This run uses the IHP SG13G2 PDK with a modified .lib file. The gates' delay, capacitance and power values were changed, so the results differ from those of the original IHP SG13G2. The other PDK files (.lef, .gds, wire RC) are unchanged.

--- src/rtl/pixel_serializer_pkg.sv ---
// Shared pixel-depth definitions for the display pipeline (dot shifter, sprite path).
package cgia_pkg;

  typedef enum logic [1:0] {
    MODE_1BPP = 2'd0,
    MODE_2BPP = 2'd1,
    MODE_4BPP = 2'd2,
    MODE_8BPP = 2'd3
  } mode_e;

  function automatic int unsigned bpp(input logic [1:0] mode);
    return 32'd1 << mode;
  endfunction

  function automatic int unsigned ppw(input logic [1:0] mode, input int unsigned data_w);
    return data_w >> mode;
  endfunction

endpackage

--- src/rtl/pixel_serializer_pixel_select.sv ---
// Picks the top bpp bits of a shift register and zero-extends them to a colour index.
module pixel_select
  import cgia_pkg::*;
#(
  parameter int unsigned DATA_W  = 16,
  parameter int unsigned COLOR_W = 8
) (
  input  logic [DATA_W-1:0]  i_sr,
  input  mode_e              i_mode,
  output logic [COLOR_W-1:0] o_pix
);

  always_comb begin
    o_pix = '0;
    unique case (i_mode)
      MODE_1BPP: o_pix[0:0] = i_sr[DATA_W-1 -: 1];
      MODE_2BPP: o_pix[1:0] = i_sr[DATA_W-1 -: 2];
      MODE_4BPP: o_pix[3:0] = i_sr[DATA_W-1 -: 4];
      MODE_8BPP: o_pix[7:0] = i_sr[DATA_W-1 -: 8];
    endcase
  end

endmodule

--- src/rtl/pixel_serializer.sv ---
// Display word to colour-index serializer with a one-word holding buffer so the
// fetch engine can stay a word ahead; supports 1/2/4/8 bpp and horizontal repeat.
module pixel_serializer
  import cgia_pkg::*;
#(
  parameter int unsigned DATA_W  = 16,
  parameter int unsigned COLOR_W = 8,
  parameter int unsigned HREP_W  = 2
) (
  input  logic               dotclk_i,
  input  logic               reset_i,
  input  logic [1:0]         mode_i,
  input  logic [HREP_W-1:0]  hrep_i,
  input  logic               en_i,
  input  logic               flush_i,
  input  logic [DATA_W-1:0]  dat_i,
  input  logic               dat_valid_i,
  output logic               dat_ready_o,
  output logic [COLOR_W-1:0] color_o,
  output logic               color_valid_o,
  output logic               underrun_o
);

  localparam int unsigned CNT_W = $clog2(DATA_W + 1);

  logic [DATA_W-1:0]  r_sr,       w_sr_nxt;
  logic [DATA_W-1:0]  r_hold,     w_hold_nxt;
  logic [CNT_W-1:0]   r_pix_cnt,  w_pix_nxt;
  logic [HREP_W-1:0]  r_rep_cnt,  w_rep_nxt;
  logic               r_hold_full, w_hf_nxt;
  mode_e              r_mode_q,   w_mode_nxt;
  logic [HREP_W-1:0]  r_hrep_q,   w_hrep_nxt;
  logic [COLOR_W-1:0] r_color,    w_color_nxt;
  logic               r_cvalid,   w_cvalid_nxt;
  logic               r_under,    w_under_nxt;

  logic               w_accept;
  logic               w_last_dot;
  logic               w_sr_empty_nxt;
  logic               w_load;
  logic [DATA_W-1:0]  w_load_word;
  logic [COLOR_W-1:0] w_pix;

  pixel_select #(
    .DATA_W  (DATA_W),
    .COLOR_W (COLOR_W)
  ) u_pixel_select (
    .i_sr   (r_sr),
    .i_mode (r_mode_q),
    .o_pix  (w_pix)
  );

  assign dat_ready_o    = ~r_hold_full & ~flush_i & ~reset_i;
  assign w_accept       = dat_valid_i & dat_ready_o;
  assign w_last_dot     = en_i && (r_pix_cnt == CNT_W'(1)) && (r_rep_cnt == r_hrep_q);
  assign w_sr_empty_nxt = (r_pix_cnt == '0) || w_last_dot;
  // Hold always drains first; a fresh word bypasses only when hold is empty.
  assign w_load         = w_sr_empty_nxt && (r_hold_full || w_accept);
  assign w_load_word    = r_hold_full ? r_hold : dat_i;

  always_comb begin
    w_sr_nxt     = r_sr;
    w_hold_nxt   = r_hold;
    w_pix_nxt    = r_pix_cnt;
    w_rep_nxt    = r_rep_cnt;
    w_hf_nxt     = r_hold_full;
    w_mode_nxt   = r_mode_q;
    w_hrep_nxt   = r_hrep_q;
    w_color_nxt  = '0;
    w_cvalid_nxt = 1'b0;
    w_under_nxt  = 1'b0;

    if (flush_i) begin
      w_sr_nxt  = '0;
      w_pix_nxt = '0;
      w_rep_nxt = '0;
      w_hf_nxt  = 1'b0;
    end else begin
      if (en_i) begin
        if (r_pix_cnt != '0) begin
          w_color_nxt  = w_pix;
          w_cvalid_nxt = 1'b1;
          if (r_rep_cnt == r_hrep_q) begin
            w_rep_nxt = '0;
            w_sr_nxt  = r_sr << bpp(r_mode_q);
            w_pix_nxt = r_pix_cnt - CNT_W'(1);
          end else begin
            w_rep_nxt = r_rep_cnt + HREP_W'(1);
          end
        end else begin
          w_under_nxt = 1'b1;
        end
      end

      if (w_load) begin
        w_sr_nxt   = w_load_word;
        w_mode_nxt = mode_e'(mode_i);
        w_hrep_nxt = hrep_i;
        w_pix_nxt  = CNT_W'(ppw(mode_i, DATA_W));
        w_rep_nxt  = '0;
        w_hf_nxt   = 1'b0;
      end

      if (w_accept && !w_sr_empty_nxt) begin
        w_hold_nxt = dat_i;
        w_hf_nxt   = 1'b1;
      end
    end
  end

  always_ff @(posedge dotclk_i or posedge reset_i) begin
    if (reset_i) begin
      r_sr        <= '0;
      r_hold      <= '0;
      r_pix_cnt   <= '0;
      r_rep_cnt   <= '0;
      r_hold_full <= 1'b0;
      r_mode_q    <= MODE_1BPP;
      r_hrep_q    <= '0;
      r_color     <= '0;
      r_cvalid    <= 1'b0;
      r_under     <= 1'b0;
    end else begin
      r_sr        <= w_sr_nxt;
      r_hold      <= w_hold_nxt;
      r_pix_cnt   <= w_pix_nxt;
      r_rep_cnt   <= w_rep_nxt;
      r_hold_full <= w_hf_nxt;
      r_mode_q    <= w_mode_nxt;
      r_hrep_q    <= w_hrep_nxt;
      r_color     <= w_color_nxt;
      r_cvalid    <= w_cvalid_nxt;
      r_under     <= w_under_nxt;
    end
  end

  assign color_o       = r_color;
  assign color_valid_o = r_cvalid;
  assign underrun_o    = r_under;

endmodule

--- config.mk ---
export PLATFORM = ihp-sg13g2
export DESIGN_NAME = pixel_serializer
export DESIGN_NICKNAME = d
export VERILOG_FILES = /design/src/rtl/pixel_serializer_pkg.sv /design/src/rtl/pixel_serializer_pixel_select.sv /design/src/rtl/pixel_serializer.sv
export SDC_FILE = /design/constraint.sdc
export NUM_CORES = 1
export LEC_CHECK = 0
export BUFFER_PORTS_ARGS = -buffer_cell sg13g2_buf_2
export CORE_MARGIN = 22
export CORE_UTILIZATION = 25
export CTS_BUF_LIST = sg13g2_buf_4
export DETAILED_ROUTE_END_ITERATION = 10
export GPL_ROUTABILITY_DRIVEN = 0
export GPL_TIMING_DRIVEN = 0
export LIB_FILES = /design/modified/sg13g2_stdcell_typ_1p20V_25C.lib
export PLACE_DENSITY = 0.52
export SLEW_MARGIN = 40
export SYNTH_ARGS = -nofsm -noshare
export SYNTH_HDL_FRONTEND = slang
export SYNTH_SLANG_ARGS = --single-unit
--- constraint.sdc ---
create_clock -name dotclk_i -period 1.5 [get_ports dotclk_i]
set_input_delay 0.075 -clock dotclk_i [delete_from_list [all_inputs] [get_ports dotclk_i]]
set_output_delay 0.075 -clock dotclk_i [all_outputs]
set_load 0.005 [all_outputs]
--- ihp-sg13g2_excerpts/config.mk ---
# Some lines of ihp-sg13g2/config.mk
# A value set with ?= is a default, which the design's own settings replace.
export DONT_USE_CELLS += \
sg13g2_lgcp_1 \
sg13g2_sighold \
sg13g2_slgcp_1 \
sg13g2_dfrbp_2
export MIN_ROUTING_LAYER    ?= Metal2
export MAX_ROUTING_LAYER    ?= Metal5
--- ihp-sg13g2_excerpts/tech.lef ---
# Some lines of ihp-sg13g2/lef/sg13g2_tech.lef
LAYER Metal2
  TYPE ROUTING ;
  DIRECTION VERTICAL ;
  PITCH 0.48 ;
  WIDTH 0.20 ;
END Metal2
LAYER Metal3
  TYPE ROUTING ;
  DIRECTION HORIZONTAL ;
  PITCH 0.42 ;
  WIDTH 0.20 ;
END Metal3
LAYER Metal4
  TYPE ROUTING ;
  DIRECTION VERTICAL ;
  PITCH 0.48 ;
  WIDTH 0.20 ;
END Metal4
LAYER Metal5
  TYPE ROUTING ;
  DIRECTION HORIZONTAL ;
  PITCH 0.42 ;
  WIDTH 0.20 ;
END Metal5
# Some lines of ihp-sg13g2/lef/sg13g2_stdcell.lef
SITE CoreSite
  CLASS CORE ;
  SIZE 0.48 BY 3.78 ;
END CoreSite
--- ihp-sg13g2_excerpts/setRC.tcl ---
# Some lines of ihp-sg13g2/setRC.tcl
# Resistance in kohm and capacitance in pF, per um of wire. Final timing uses extracted values instead.
set_layer_rc -layer Metal2 -resistance 2.53519E-03 -capacitance 1.69121E-04
set_layer_rc -layer Metal3 -resistance 1.54329E-03 -capacitance 1.82832E-04
set_layer_rc -layer Metal4 -resistance 6.31424E-04 -capacitance 1.66454E-04
set_layer_rc -layer Metal5 -resistance 6.84051E-04 -capacitance 8.57431E-05
set_wire_rc -signal -resistance 2.07259E-03 -capacitance 1.73072E-04
set_wire_rc -clock -resistance 2.48603E-03 -capacitance 1.44812E-04
--- ihp-sg13g2_excerpts/modified/cells.lib ---
/* Modified .lib (not the original IHP SG13G2 values) */
/* Excerpt of the modified library that the flow read. Cells: for some kinds of gate, the type with
   the most instances after synthesis of run 1. It also covers part of the worst setup path after
   layout of run 1. Delay tables are given for some arcs of that path, cut to the rows and columns
   near its slews and loads. Where several tables fit an arc's edges, the slowest sets its delay;
   tables that set no delay on this path are left out. The other tables are samples, cut to their
   first index points. Other cells, attributes and tables are omitted. */
/* /design/modified/sg13g2_stdcell_typ_1p20V_25C.lib (modified) */
library (sg13g2_stdcell_typ_1p20V_25C) {
  delay_model : table_lookup;
  capacitive_load_unit (1,pf);
  leakage_power_unit : "1pW";
  time_unit : "1ns";
  voltage_unit : "1V";
  nom_voltage : 1.2;
  power_lut_template (POWER_7x7ds1) {
    variable_1 : input_transition_time;
    variable_2 : total_output_net_capacitance;
  }
  lu_table_template (TIMING_DELAY_7x7ds1) {
    variable_1 : input_net_transition;
    variable_2 : total_output_net_capacitance;
  }
  power_lut_template (passive_POWER_7x1ds1) {
    variable_1 : input_transition_time;
  }
  cell (sg13g2_a21oi_2) {
    area : 14.5152;
    pin (Y) {
      direction : "output";
      function : "!((A1*A2)+B1)";
      timing () {
        related_pin : "A2";
        timing_sense : negative_unate;
        timing_type : combinational;
        cell_rise (TIMING_DELAY_7x7ds1) {
          index_1 ("0.0966, 0.174");
          index_2 ("0.001, 0.0468, 0.078");
          values ( \
            "0.0463437, 0.129125, 0.182495", \
            "0.0557757, 0.145548, 0.199463" \
          );
        }
      }
    }
    pin (A1) {
      direction : "input";
      capacitance : 0.00598743;
    }
    pin (A2) {
      direction : "input";
      capacitance : 0.00626269;
    }
    pin (B1) {
      direction : "input";
      capacitance : 0.00580931;
    }
  }
  cell (sg13g2_a22oi_1) {
    area : 10.8486;
    cell_leakage_power : 95.8169;
    pin (Y) {
      direction : "output";
      function : "!((A1*A2)+(B1*B2))";
      internal_power () {
        related_pin : "B2";
        rise_power (POWER_7x7ds1) {
          index_1 ("0.0186, 0.0966, 0.174");
          index_2 ("0.001, 0.0234, 0.039");
          values ( \
            "0.00230992, 0.00252804, 0.00251751", \
            "0.00207353, 0.00232619, 0.00238012", \
            "0.00212031, 0.00230887, 0.00230125" \
          );
        }
      }
    }
    pin (A1) {
      direction : "input";
      capacitance : 0.00319672;
    }
    pin (A2) {
      direction : "input";
      capacitance : 0.00318856;
    }
    pin (B1) {
      direction : "input";
      capacitance : 0.00312901;
    }
    pin (B2) {
      direction : "input";
      capacitance : 0.00310585;
    }
  }
  cell (sg13g2_and2_1) {
    area : 9.072;
    cell_leakage_power : 59.1723;
    pin (X) {
      direction : "output";
      function : "(A*B)";
      timing () {
        related_pin : "A";
        timing_sense : positive_unate;
        timing_type : combinational;
        cell_rise (TIMING_DELAY_7x7ds1) {
          index_1 ("0.0186, 0.0966");
          index_2 ("0.001, 0.0234, 0.039");
          values ( \
            "0.0464082, 0.0945574, 0.125149", \
            "0.068941, 0.117772, 0.14831" \
          );
        }
      }
    }
    pin (A) {
      direction : "input";
      capacitance : 0.00246628;
    }
    pin (B) {
      direction : "input";
      capacitance : 0.00246004;
    }
  }
  cell (sg13g2_buf_2) {
    area : 9.072;
    pin (X) {
      direction : "output";
      function : "A";
      timing () {
        related_pin : "A";
        timing_sense : positive_unate;
        timing_type : combinational;
        cell_rise (TIMING_DELAY_7x7ds1) {
          index_1 ("0.0186, 0.0966, 0.174, 0.3294");
          index_2 ("0.001, 0.0468, 0.078");
          values ( \
            "0.0555076, 0.12494, 0.168267", \
            "0.0925733, 0.163076, 0.206356", \
            "0.116556, 0.188525, 0.231871", \
            "0.151264, 0.22742, 0.27006" \
          );
        }
        cell_fall (TIMING_DELAY_7x7ds1) {
          index_1 ("0.0186, 0.0966");
          index_2 ("0.001, 0.0468");
          values ( \
            "0.0604372, 0.121342", \
            "0.0963554, 0.158548" \
          );
        }
      }
    }
    pin (A) {
      direction : "input";
      capacitance : 0.00204302;
    }
  }
  cell (sg13g2_buf_8) {
    area : 23.5872;
    cell_leakage_power : 339.418;
    pin (X) {
      direction : "output";
      function : "A";
    }
    pin (A) {
      direction : "input";
      capacitance : 0.00668131;
    }
  }
  cell (sg13g2_dfrbpq_1) {
    area : 48.9888;
    cell_leakage_power : 367.572;
    pin (Q) {
      direction : "output";
      function : "IQ";
      timing () {
        related_pin : "CLK";
        timing_sense : non_unate;
        timing_type : rising_edge;
        cell_rise (TIMING_DELAY_7x7ds1) {
          index_1 ("0.0186, 0.0966");
          index_2 ("0.001, 0.0234, 0.039");
          values ( \
            "0.114108, 0.161736, 0.193357", \
            "0.141535, 0.189582, 0.221288" \
          );
        }
      }
    }
    pin (CLK) {
      direction : "input";
      capacitance : 0.00216035;
      internal_power () {
        rise_power (passive_POWER_7x1ds1) {
          index_1 ("0.0186, 0.0966");
          values ( \
            "0.00950025, 0.00916803" \
          );
        }
      }
    }
    pin (D) {
      direction : "input";
      capacitance : 0.0011073;
    }
    pin (RESET_B) {
      direction : "input";
      capacitance : 0.00396759;
    }
    ff (IQ,IQN) {
      clear : "RESET_B'";
      clocked_on : "CLK";
      next_state : "D";
    }
  }
  cell (sg13g2_dlygate4sd3_1) {
    area : 16.3296;
    pin (X) {
      direction : "output";
      function : "A";
      timing () {
        related_pin : "A";
        timing_sense : positive_unate;
        timing_type : combinational;
        cell_fall (TIMING_DELAY_7x7ds1) {
          index_1 ("0.0186, 0.0966");
          index_2 ("0.001, 0.0234, 0.039");
          values ( \
            "0.355341, 0.432681, 0.471761", \
            "0.398054, 0.475371, 0.513939" \
          );
        }
      }
    }
    pin (A) {
      direction : "input";
      capacitance : 0.00117137;
    }
  }
  cell (sg13g2_inv_1) {
    area : 5.4432;
    cell_leakage_power : 25.8313;
    pin (Y) {
      direction : "output";
      function : "!(A)";
      timing () {
        related_pin : "A";
        timing_sense : negative_unate;
        timing_type : combinational;
        cell_rise (TIMING_DELAY_7x7ds1) {
          index_1 ("0.0186, 0.0966, 0.174");
          index_2 ("0.001, 0.0234, 0.039");
          values ( \
            "0.0168631, 0.0696155, 0.105072", \
            "0.0326634, 0.104451, 0.14132", \
            "0.0405566, 0.132045, 0.173214" \
          );
        }
      }
    }
    pin (A) {
      direction : "input";
      capacitance : 0.00235131;
    }
  }
  cell (sg13g2_mux2_1) {
    area : 18.144;
    cell_leakage_power : 152.73;
    pin (X) {
      direction : "output";
      function : "(!S*A0)+(S*A1)";
      timing () {
        related_pin : "A0";
        timing_sense : positive_unate;
        timing_type : combinational;
        cell_rise (TIMING_DELAY_7x7ds1) {
          index_1 ("0.0186, 0.0966");
          index_2 ("0.001, 0.0234, 0.039");
          values ( \
            "0.0489904, 0.092782, 0.120308", \
            "0.0710123, 0.11501, 0.142596" \
          );
        }
      }
      internal_power () {
        related_pin : "S";
        rise_power (POWER_7x7ds1) {
          index_1 ("0.0186, 0.0966");
          index_2 ("0.001, 0.0234");
          values ( \
            "0.0084414, 0.00879535", \
            "0.00835645, 0.00869246" \
          );
        }
      }
    }
    pin (A0) {
      direction : "input";
      capacitance : 0.00283616;
    }
    pin (A1) {
      direction : "input";
      capacitance : 0.0029423;
    }
    pin (S) {
      direction : "input";
      capacitance : 0.00515132;
    }
  }
  cell (sg13g2_nand2_1) {
    area : 7.2576;
    cell_leakage_power : 48.7474;
    pin (Y) {
      direction : "output";
      function : "!(A*B)";
      timing () {
        related_pin : "B";
        timing_sense : negative_unate;
        timing_type : combinational;
        cell_fall (TIMING_DELAY_7x7ds1) {
          index_1 ("0.0186, 0.0966");
          index_2 ("0.001, 0.0234");
          values ( \
            "0.0350609, 0.128175", \
            "0.0596944, 0.16506" \
          );
        }
      }
    }
    pin (A) {
      direction : "input";
      capacitance : 0.00222217;
    }
    pin (B) {
      direction : "input";
      capacitance : 0.00229315;
    }
  }
  cell (sg13g2_nor2_1) {
    area : 7.2576;
    cell_leakage_power : 52.2418;
    pin (Y) {
      direction : "output";
      function : "!(A+B)";
      timing () {
        related_pin : "A";
        timing_sense : negative_unate;
        timing_type : combinational;
        cell_rise (TIMING_DELAY_7x7ds1) {
          index_1 ("0.0186, 0.0966, 0.174");
          index_2 ("0.001, 0.0234, 0.039");
          values ( \
            "0.0272661, 0.112396, 0.170752", \
            "0.0426469, 0.132626, 0.191179", \
            "0.0510042, 0.150277, 0.209577" \
          );
        }
      }
    }
    pin (A) {
      direction : "input";
      capacitance : 0.00270621;
    }
    pin (B) {
      direction : "input";
      capacitance : 0.00259796;
    }
  }
  cell (sg13g2_o21ai_1) {
    area : 9.072;
    cell_leakage_power : 75.984;
    pin (Y) {
      direction : "output";
      function : "!((A1+A2)*B1)";
      timing () {
        related_pin : "B1";
        timing_sense : negative_unate;
        timing_type : combinational;
        when : "(!A1 * A2)";
        cell_fall (TIMING_DELAY_7x7ds1) {
          index_1 ("0.174, 0.3294");
          index_2 ("0.001, 0.0234");
          values ( \
            "0.0436496, 0.139061", \
            "0.0535349, 0.175494" \
          );
        }
      }
    }
    pin (A1) {
      direction : "input";
      capacitance : 0.00330412;
    }
    pin (A2) {
      direction : "input";
      capacitance : 0.00327379;
    }
    pin (B1) {
      direction : "input";
      capacitance : 0.00314544;
    }
  }
  cell (sg13g2_or3_2) {
    area : 14.5152;
    cell_leakage_power : 117.566;
    pin (X) {
      direction : "output";
      function : "(A+B+C)";
      timing () {
        related_pin : "A";
        timing_sense : positive_unate;
        timing_type : combinational;
        cell_rise (TIMING_DELAY_7x7ds1) {
          index_1 ("0.0186, 0.0966, 0.174");
          index_2 ("0.001, 0.0468");
          values ( \
            "0.0603196, 0.119982", \
            "0.0957785, 0.156013", \
            "0.121183, 0.183061" \
          );
        }
      }
    }
    pin (A) {
      direction : "input";
      capacitance : 0.00193927;
    }
    pin (B) {
      direction : "input";
      capacitance : 0.00189116;
    }
    pin (C) {
      direction : "input";
      capacitance : 0.00179753;
    }
  }
  cell (sg13g2_xnor2_1) {
    area : 14.5152;
    cell_leakage_power : 99.3312;
    pin (Y) {
      direction : "output";
      function : "!(A^B)";
      timing () {
        related_pin : "A";
        timing_sense : non_unate;
        timing_type : combinational;
        cell_rise (TIMING_DELAY_7x7ds1) {
          index_1 ("0.0186, 0.0966, 0.174");
          index_2 ("0.001, 0.0234, 0.039");
          values ( \
            "0.0456927, 0.156589, 0.232131", \
            "0.0688278, 0.18361, 0.259458", \
            "0.0831996, 0.206948, 0.283452" \
          );
        }
      }
    }
    pin (A) {
      direction : "input";
      capacitance : 0.00618397;
    }
    pin (B) {
      direction : "input";
      capacitance : 0.00559714;
    }
  }
}
Results with the modified .lib:
# The excerpt's cells in the synthesized netlist of run 1
# synth_cell_usage
lib_cell,count,total_area_um2
dfrbpq_1,54,2645.4
mux2_1,34,616.9
nand2_1,27,196.0
o21ai_1,21,190.5
a22oi_1,20,217.0
inv_1,17,92.5
nor2_1,16,116.1
and2_1,8,72.6
buf_8,7,165.1
buf_2,3,27.2
xnor2_1,2,29.0
a21oi_2,1,14.5
or3_2,1,14.5
types not in the excerpt (18),78,1168.5
total,289,5565.8

# Cell delays on the worst setup path of the routed design of run 1
# Extracted parasitics: loads include the wires, and delays are computed at the effective capacitance, not at the whole load.
# layout_path_start
path_type,input to register
port_arrival_ns,0.0750
# layout_arcs
lib_cell,pins,edge_in_out,input_wire_delay_ns,input_slew_ns,load_cap_pF,cell_delay_ns
dlygate4sd3_1,A -> X,fall -> fall,0.0000,0.0001,0.0037,0.3544
buf_2,A -> X,fall -> fall,0.0000,0.0384,0.0121,0.0843
nand3_1,A -> Y,fall -> rise,0.0001,0.0309,0.0052,0.0417
buf_4,A -> X,rise -> rise,0.0001,0.0440,0.0315,0.1082
nand2_1,B -> Y,rise -> fall,0.0006,0.0468,0.0180,0.1180
a21oi_2,A2 -> Y,fall -> rise,0.0001,0.1122,0.0113,0.0671
buf_1,A -> X,rise -> rise,0.0001,0.0504,0.0379,0.1675
buf_2,A -> X,rise -> rise,0.0002,0.1582,0.0129,0.1303
buf_1,A -> X,rise -> rise,0.0000,0.0417,0.0534,0.2064
o21ai_1,B1 -> Y,rise -> fall,0.0008,0.2195,0.0054,0.0666
a22oi_1,B1 -> Y,fall -> rise,0.0001,0.0514,0.0032,0.0489
# layout_capture
arrival_ns,1.4706
required_time_ns,1.6360
path_slack_ns,0.1654

Results with the modified .lib:
==> results of run 1 <==
-- cell type report --
class                      instances  area share (%)
buffer                            20           5.332
clock buffer                       9           1.999
clock inverter                     2          0.1666
inverter                          18           1.694
multi-input combinational        197           37.68
sequential                        54           40.49
timing repair buffer              80           12.64
-- cells by family (layout without fill, tap and decap cells) --
family                 count (synthesis)  after routing  share of synthesized area, %
AO/OA/AOI/OAI                         58             58                         10.55
XOR/XNOR                               2              2                        0.5216
multiplexers                          50             50                         19.75
buffers and inverters                 38            129                         8.248
AND/OR/NAND/NOR                       87             87                         13.40
flip-flops                            54             54                         47.53
-- state kept, by name, indices dropped and copies added, names as in the netlist --
register	cells
underrun_o	1
r_mode_q	2
r_sr	16
r_pix_cnt	5
r_hrep_q	2
r_rep_cnt	2
r_hold_full	1
color_o	8
color_valid_o	1
r_hold	16
-- synth_stat cells --
cell type,n
dfrbpq_1,54
nand3_1,3
and2_1,8
a21oi_2,1
o21ai_1,21
nand2_1,27
mux2_1,34
or3_2,1
inv_1,17
buf_2,3
a21oi_1,11
xnor2_1,2
nor2b_1,13
nor2_1,16
nor3_1,5
a21o_1,4
and3_1,2
mux4_1,9
a22oi_1,20
nand2b_2,2
a221oi_1,1
buf_1,7
nor4_1,3
buf_8,7
inv_8,1
nand2b_1,5
or4_1,1
or2_1,1
buf_16,2
buf_4,1
mux2_2,7
-- what timing repair did --
item / 4_1_cts / 5_1_grt
setup buffers: 0 / 0
setup endpoints to repair: 0 / 0
hold endpoints to repair: 20 / 0
hold buffers: 20 / 0
-- stage by stage --
stage | cells | cell area, µm² | total power, mW | worst slack [ns] | hold WS [ns]
6_report | 380 | 6534 | 5.148 | 0.1654 | 0.03222
5_1_grt | 380 | 6534 | 5.455 | 0.03100 | 0.02096
4_1_cts | 380 | 6534 | 5.183 | 0.1663 | 0.01875
3_5_place_dp | 349 | 6066 | 4.670 | 0.1573 | 0.1967
3_3_place_gp | 324 | 5884 | 4.555 | -0.03271 | 0.1947
2_1_floorplan | 289 | 5567 | 4.144 | 0.3706 | 0.1491
-- cell usage in the layout (no fill, tap or decap), types with 11 or more instances in the layout --
cell type	n
a21oi_1	11
a22oi_1	20
buf_1	32
buf_2	38
dfrbpq_1	54
dlygate4sd3_1	20
inv_1	19
mux2_1	34
nand2_1	27
nor2_1	16
nor2b_1	13
o21ai_1	21
-- power breakdown --
part           total (mW)  internal (mW)  switching, mW
Sequential           2.61           2.34          0.272
Combinational        2.07           1.15          0.916
Clock               0.467          0.198          0.269
Total                5.15           3.69           1.46
-- routing by layer --
metal,global-route usage [%],part of all wire [%],vias to the layer above
Metal5,0,0,-
Metal4,0.1220,3.5,0
Metal3,7.264,47,48
Metal2,9.835,50,1162
Metal1,-,-,1255
-- final timing paths --
path	from	slack (ns)	to
worst max register to register	r_rep_cnt[1]	0.19	r_sr[5]
worst min-delay path	mode_i[0]	0.03	r_mode_q[0]
worst min register to register	r_sr[15]	0.22	color_o[7]
max in group asynchronous	reset_i	0.84	color_o[7]
min in group asynchronous	reset_i	0.19	r_sr[1]
worst max-delay path	en_i	0.17	r_sr[5]
==> impl_metrics.tcl, run 1 <==
set metrics [dict create \
    synth_cell_type_count 31 \
    clk_latency_ns 0.23 \
    drtIter0Drc 148 \
    skew_ns 0.007826 \
    grt_max_degree 9 \
    cp-start-kind "primary input" \
    path_max_fanout 8 \
    critical_path_class "primary input to flip-flop" \
    ys_ff_latch 54 \
    detail_route.first_pass.iterations 4 \
    num_rows 39 \
    seq_area_um2 2645 \
    clock-sinks 54 \
    p_per_area_nw_per_um2 787.9 \
    grt_usage_pct 4.233 \
    drc 0 \
    ant_nets 0 \
    port_buffers 35 \
    htree_levels 3 \
    crit_arrival_ns 1.47 \
    setup_viol_count_final 0 \
    cp.required_ns 1.64 \
    finalCoreUtilization_pct 29.78 \
    ir_drop_v 0.006365 \
    drv_cap 0 \
    numCtsBuffers 9 \
    hold_viol 0 \
    grt_pass1_vias 2699 \
    avgRoutedWirePerCell_um 29.32 \
    r2r_cells 10 \
    yosysTopAreaCell "dfrbpq_1" \
    metal2_length_um 5531 \
    min_period_ns 1.335 \
    rsz0062_at_grt "false" \
    nNetsFinal 405 \
    path_cells "dlygate4sd3_1, buf_2, nand3_1, buf_4, nand2_1, a21oi_2, buf_1, buf_2, buf_1, o21ai_1, a22oi_1" \
    yosys-top-cells-area "dfrbpq_1, mux2_1, mux4_1, a22oi_1, nand2_1" \
    ys_seq_area_share_pct 47.53 \
    syn_area_um2 5567 \
    tns_ns 0 \
    ys.warnings.count 1 \
    synth_top_area_share_pct 47.53 \
    critPathBufInv 6 \
    nFillCells 1475 \
    tap_cells 0 \
    core_area_um2 21940 \
    crit_path_end_kind "flip-flop" \
    grt_pass1_wl_um 17750 \
    slowest_stage "dlygate4sd3_1" \
    die-area_um2 37330 \
    tightest_slew_ns 0.2773 \
    drive_gt1_share_pct 18.16 \
    wl_metal3_um 5222 \
    slew_headroom_pct 88.94 \
    path_clk_slew_ns 0.05 \
    status "completed" \
    dp_hpwl_um 8863 \
    holdCritPathClass "primary input to flip-flop" \
    crit_cells 11 \
    cts_tree "built" \
    grt.overflow.total 0 \
    vias 2465 \
    syn_to_final_growth_pct 17.37 \
    cts.repair.resized 0 \
    vias_per_cell 6.487 \
    drt_wl_total_um 11140 \
    num_io_pins 36 \
    antennaDiodeCount 0 \
    report.final.slew_viol_count 0 \
    timing.final.crit_share_pct 88.97 \
    die_w_um 193.2 \
    fp.dieH_um 193.2 \
    wl_metal4_um 386 \
    netlist_instances 289 \
    holdPathStages 2 \
    fmax_ghz 0.7493 \
    cpPeakStageDelay_ns 0.35 \
    antenna_found_initial 0 \
    start_util_pct 25.38 \
    power.leakage_nw 461.9 \
    cp_top_family "buffers and inverters" \
    drv_fanout 0 \
    avgSynthCellArea_um2 19.26 \
    cts_root_buffer "buf_4" \
    multi_input_area_um2 2462 \
    synthesis.nets 314 \
    clk_path_buf_depth 2 \
]
No activity file was read; power rests on OpenSTA's default activity.
==> run 2: changes to the inputs <==
Settings changed: CAP_MARGIN from default to 25, CORE_ASPECT_RATIO from default to 1.5.
Clock period 1.5 ns to 1.7 ns, I/O delays scaled along.
Results with the modified .lib:
==> run 2 against run 1 <==
First-iteration DRC count fell by 34%. Critical endpoint is now r_sr[6]. Critical path type is now flip-flop to flip-flop. Highest routed layer unchanged. Setup slack better by 0.087 ns. Global-route usage is 0.10 points higher.
==> impl_metrics.tcl, run 2 (synthesized netlist as in run 1, its figures left out) <==
set metrics [dict create \
    path_clk_slew_ns 0.05 \
    rsz0062_at_grt "false" \
    clk_path_buf_depth 2 \
    holdCritPathClass "primary input to flip-flop" \
    crit_path_end_kind "flip-flop" \
    multi_input_area_um2 2462 \
    core_area_um2 22030 \
    p_int_mw 3.259 \
    slew_headroom_pct 89.19 \
    critical_path_class "flip-flop to flip-flop" \
    fmax_ghz 0.6909 \
    nFillCells 1476 \
    ir_drop_v 0.008410 \
    grt.overflow.total 0 \
    drtIter0Drc 98 \
    timing.final.crit_share_pct 85.14 \
    antennaDiodeCount 0 \
    path_max_fanout 8 \
    grt_max_degree 9 \
    power.leakage_nw 465.4 \
    num_rows 48 \
    p_per_area_nw_per_um2 696.0 \
    slowest_stage "buf_1" \
    start_util_pct 25.26 \
    p_sw_mw 1.305 \
    cts_root_buffer "buf_4" \
    postPlaceCellArea_um2 6073 \
    cp-start-kind "flip-flop" \
    seqPwrFrac_pct 50.5 \
    fp.dieH_um 226.8 \
    nNetsFinal 407 \
    avgRoutedWirePerCell_um 30.17 \
    critPathBufInv 6 \
    tap_cells 0 \
    cpPeakStageDelay_ns 0.22 \
    cp.required_ns 1.84 \
    hold_viol 0 \
    die_w_um 165.8 \
    detail_route.first_pass.iterations 4 \
    vias 2477 \
    report.final.slew_viol_count 0 \
    final_cell_mix "dfrbpq_1, buf_2, mux2_1, buf_1, nand2_1" \
    setup_viol_count_final 0 \
    combPwrFrac_pct 40.4 \
    cts_tree "built" \
    die-area_um2 37600 \
    grt_usage_pct 4.336 \
    power_frac_clock_pct 9.1 \
    skew_ns 0.007469 \
    drv_fanout 0 \
    grt_pass1_vias 2619 \
    ant_nets 0 \
    port_buffers 35 \
    drive_gt1_share_pct 18.06 \
    cp_top_family "buffers and inverters" \
    status "completed" \
    dp_hpwl_um 9137 \
    drv_cap 0 \
    syn_to_final_growth_pct 17.80 \
    antenna_found_initial 0 \
    clock-sinks 54 \
    vias_per_cell 6.484 \
    cts_setup_buffers 0 \
    grt_pass1_wl_um 17990 \
    drt_wl_total_um 11530 \
    numCtsBuffers 9 \
    clk_latency_ns 0.23 \
    swShare_pct 28.58 \
    final_common_cell "dfrbpq_1" \
    drc 0 \
    htree_levels 3 \
    crit_arrival_ns 1.59 \
    path_cells "xnor2_1, nand3_1, buf_4, nand2b_2, a22oi_1, buf_8, buf_1, inv_8, buf_16, buf_1, a22oi_1" \
    tightest_slew_ns 0.2711 \
    min_period_ns 1.447 \
    num_io_pins 36 \
    fin_area_um2 6557 \
    tns_ns 0 \
    seq_area_um2 2645 \
]
run 2: area by class of cell:
class | count | share of cell area, %
buffer | 20 | 5.313
clock buffer | 9 | 1.992
sequential | 54 | 40.34
timing repair buffer | 82 | 12.95
clock inverter | 2 | 0.1660
inverter | 18 | 1.688
multi-input combinational | 197 | 37.55
run 2: path summary, 6_finish.rpt:
| check | start | end | slack, ns | cells past startpoint |
|---|---|---|---|---|
| min reg2reg | r_sr[15] | color_o[7] | 0.22 | 1 |
| max | r_hrep_q[1] | r_sr[6] | 0.25 | 11 |
| max in group asynchronous | reset_i | r_hold[3] | 1.09 | 5 |
| min | flush_i | r_sr[3] | 0.12 | 5 |
| max reg2reg | r_hrep_q[1] | r_sr[6] | 0.25 | 11 |
| min in group asynchronous | reset_i | r_rep_cnt[1] | 0.34 | 4 |
run 2: what timing repair did:
action,in CTS,in global routing
setup endpoints to repair,0,0
gates resized for setup,0,0
endpoints found under the hold margin,18,3
hold buffers,18,3
run 2: worst register-to-register path, delay by kind of cell (launching register included):
family | cells | stage delay, ns
buffers and inverters | 6 | 0.68
and+or+nand+nor | 2 | 0.25
DFF | 1 | 0.17
AOI/OAI and AO/OA | 2 | 0.15
xor gates and xnor gates | 1 | 0.09
run 2: layer usage:
layer	share of wire, %	wire [µm]	GRT usage, %	up-vias
Metal1	-	-	-	1260
Metal2	53	6148	12.14	1145
Metal3	40	4656	5.948	72
Metal4	6.2	720	0.06053	0
Metal5	0	0	0	-
run 2: stage by stage:
| stage | setup slack (ns) | power (mW) | std cells | utilization [%] | hold slack (ns) |
|---|---|---|---|---|---|
| floorplan | 0.5606 | 3.656 | 289 | - | 0.1591 |
| global placement | 0.1495 | 4.039 | 324 | 26.70 | 0.1972 |
| finish | 0.2527 | 4.564 | 382 | 29.76 | 0.1237 |
| global route | 0.1397 | 4.844 | 382 | 29.76 | 0.09411 |
| CTS | 0.2491 | 4.587 | 379 | 29.54 | 0.00005385 |
| detailed placement | 0.2023 | 4.135 | 350 | 27.56 | 0.2016 |
run 2: power by group through the flow:
| stage | Combinational (mW) | Clock (mW) | Sequential (mW) |
|---|---|---|---|
| finish | 1.85 | 0.416 | 2.30 |
| global route | 2.02 | 0.483 | 2.34 |
| CTS | 1.85 | 0.439 | 2.30 |
| detailed placement | 1.82 | 0 | 2.32 |
| global placement | 1.73 | 0 | 2.31 |
| floorplan | 1.43 | 0 | 2.23 |
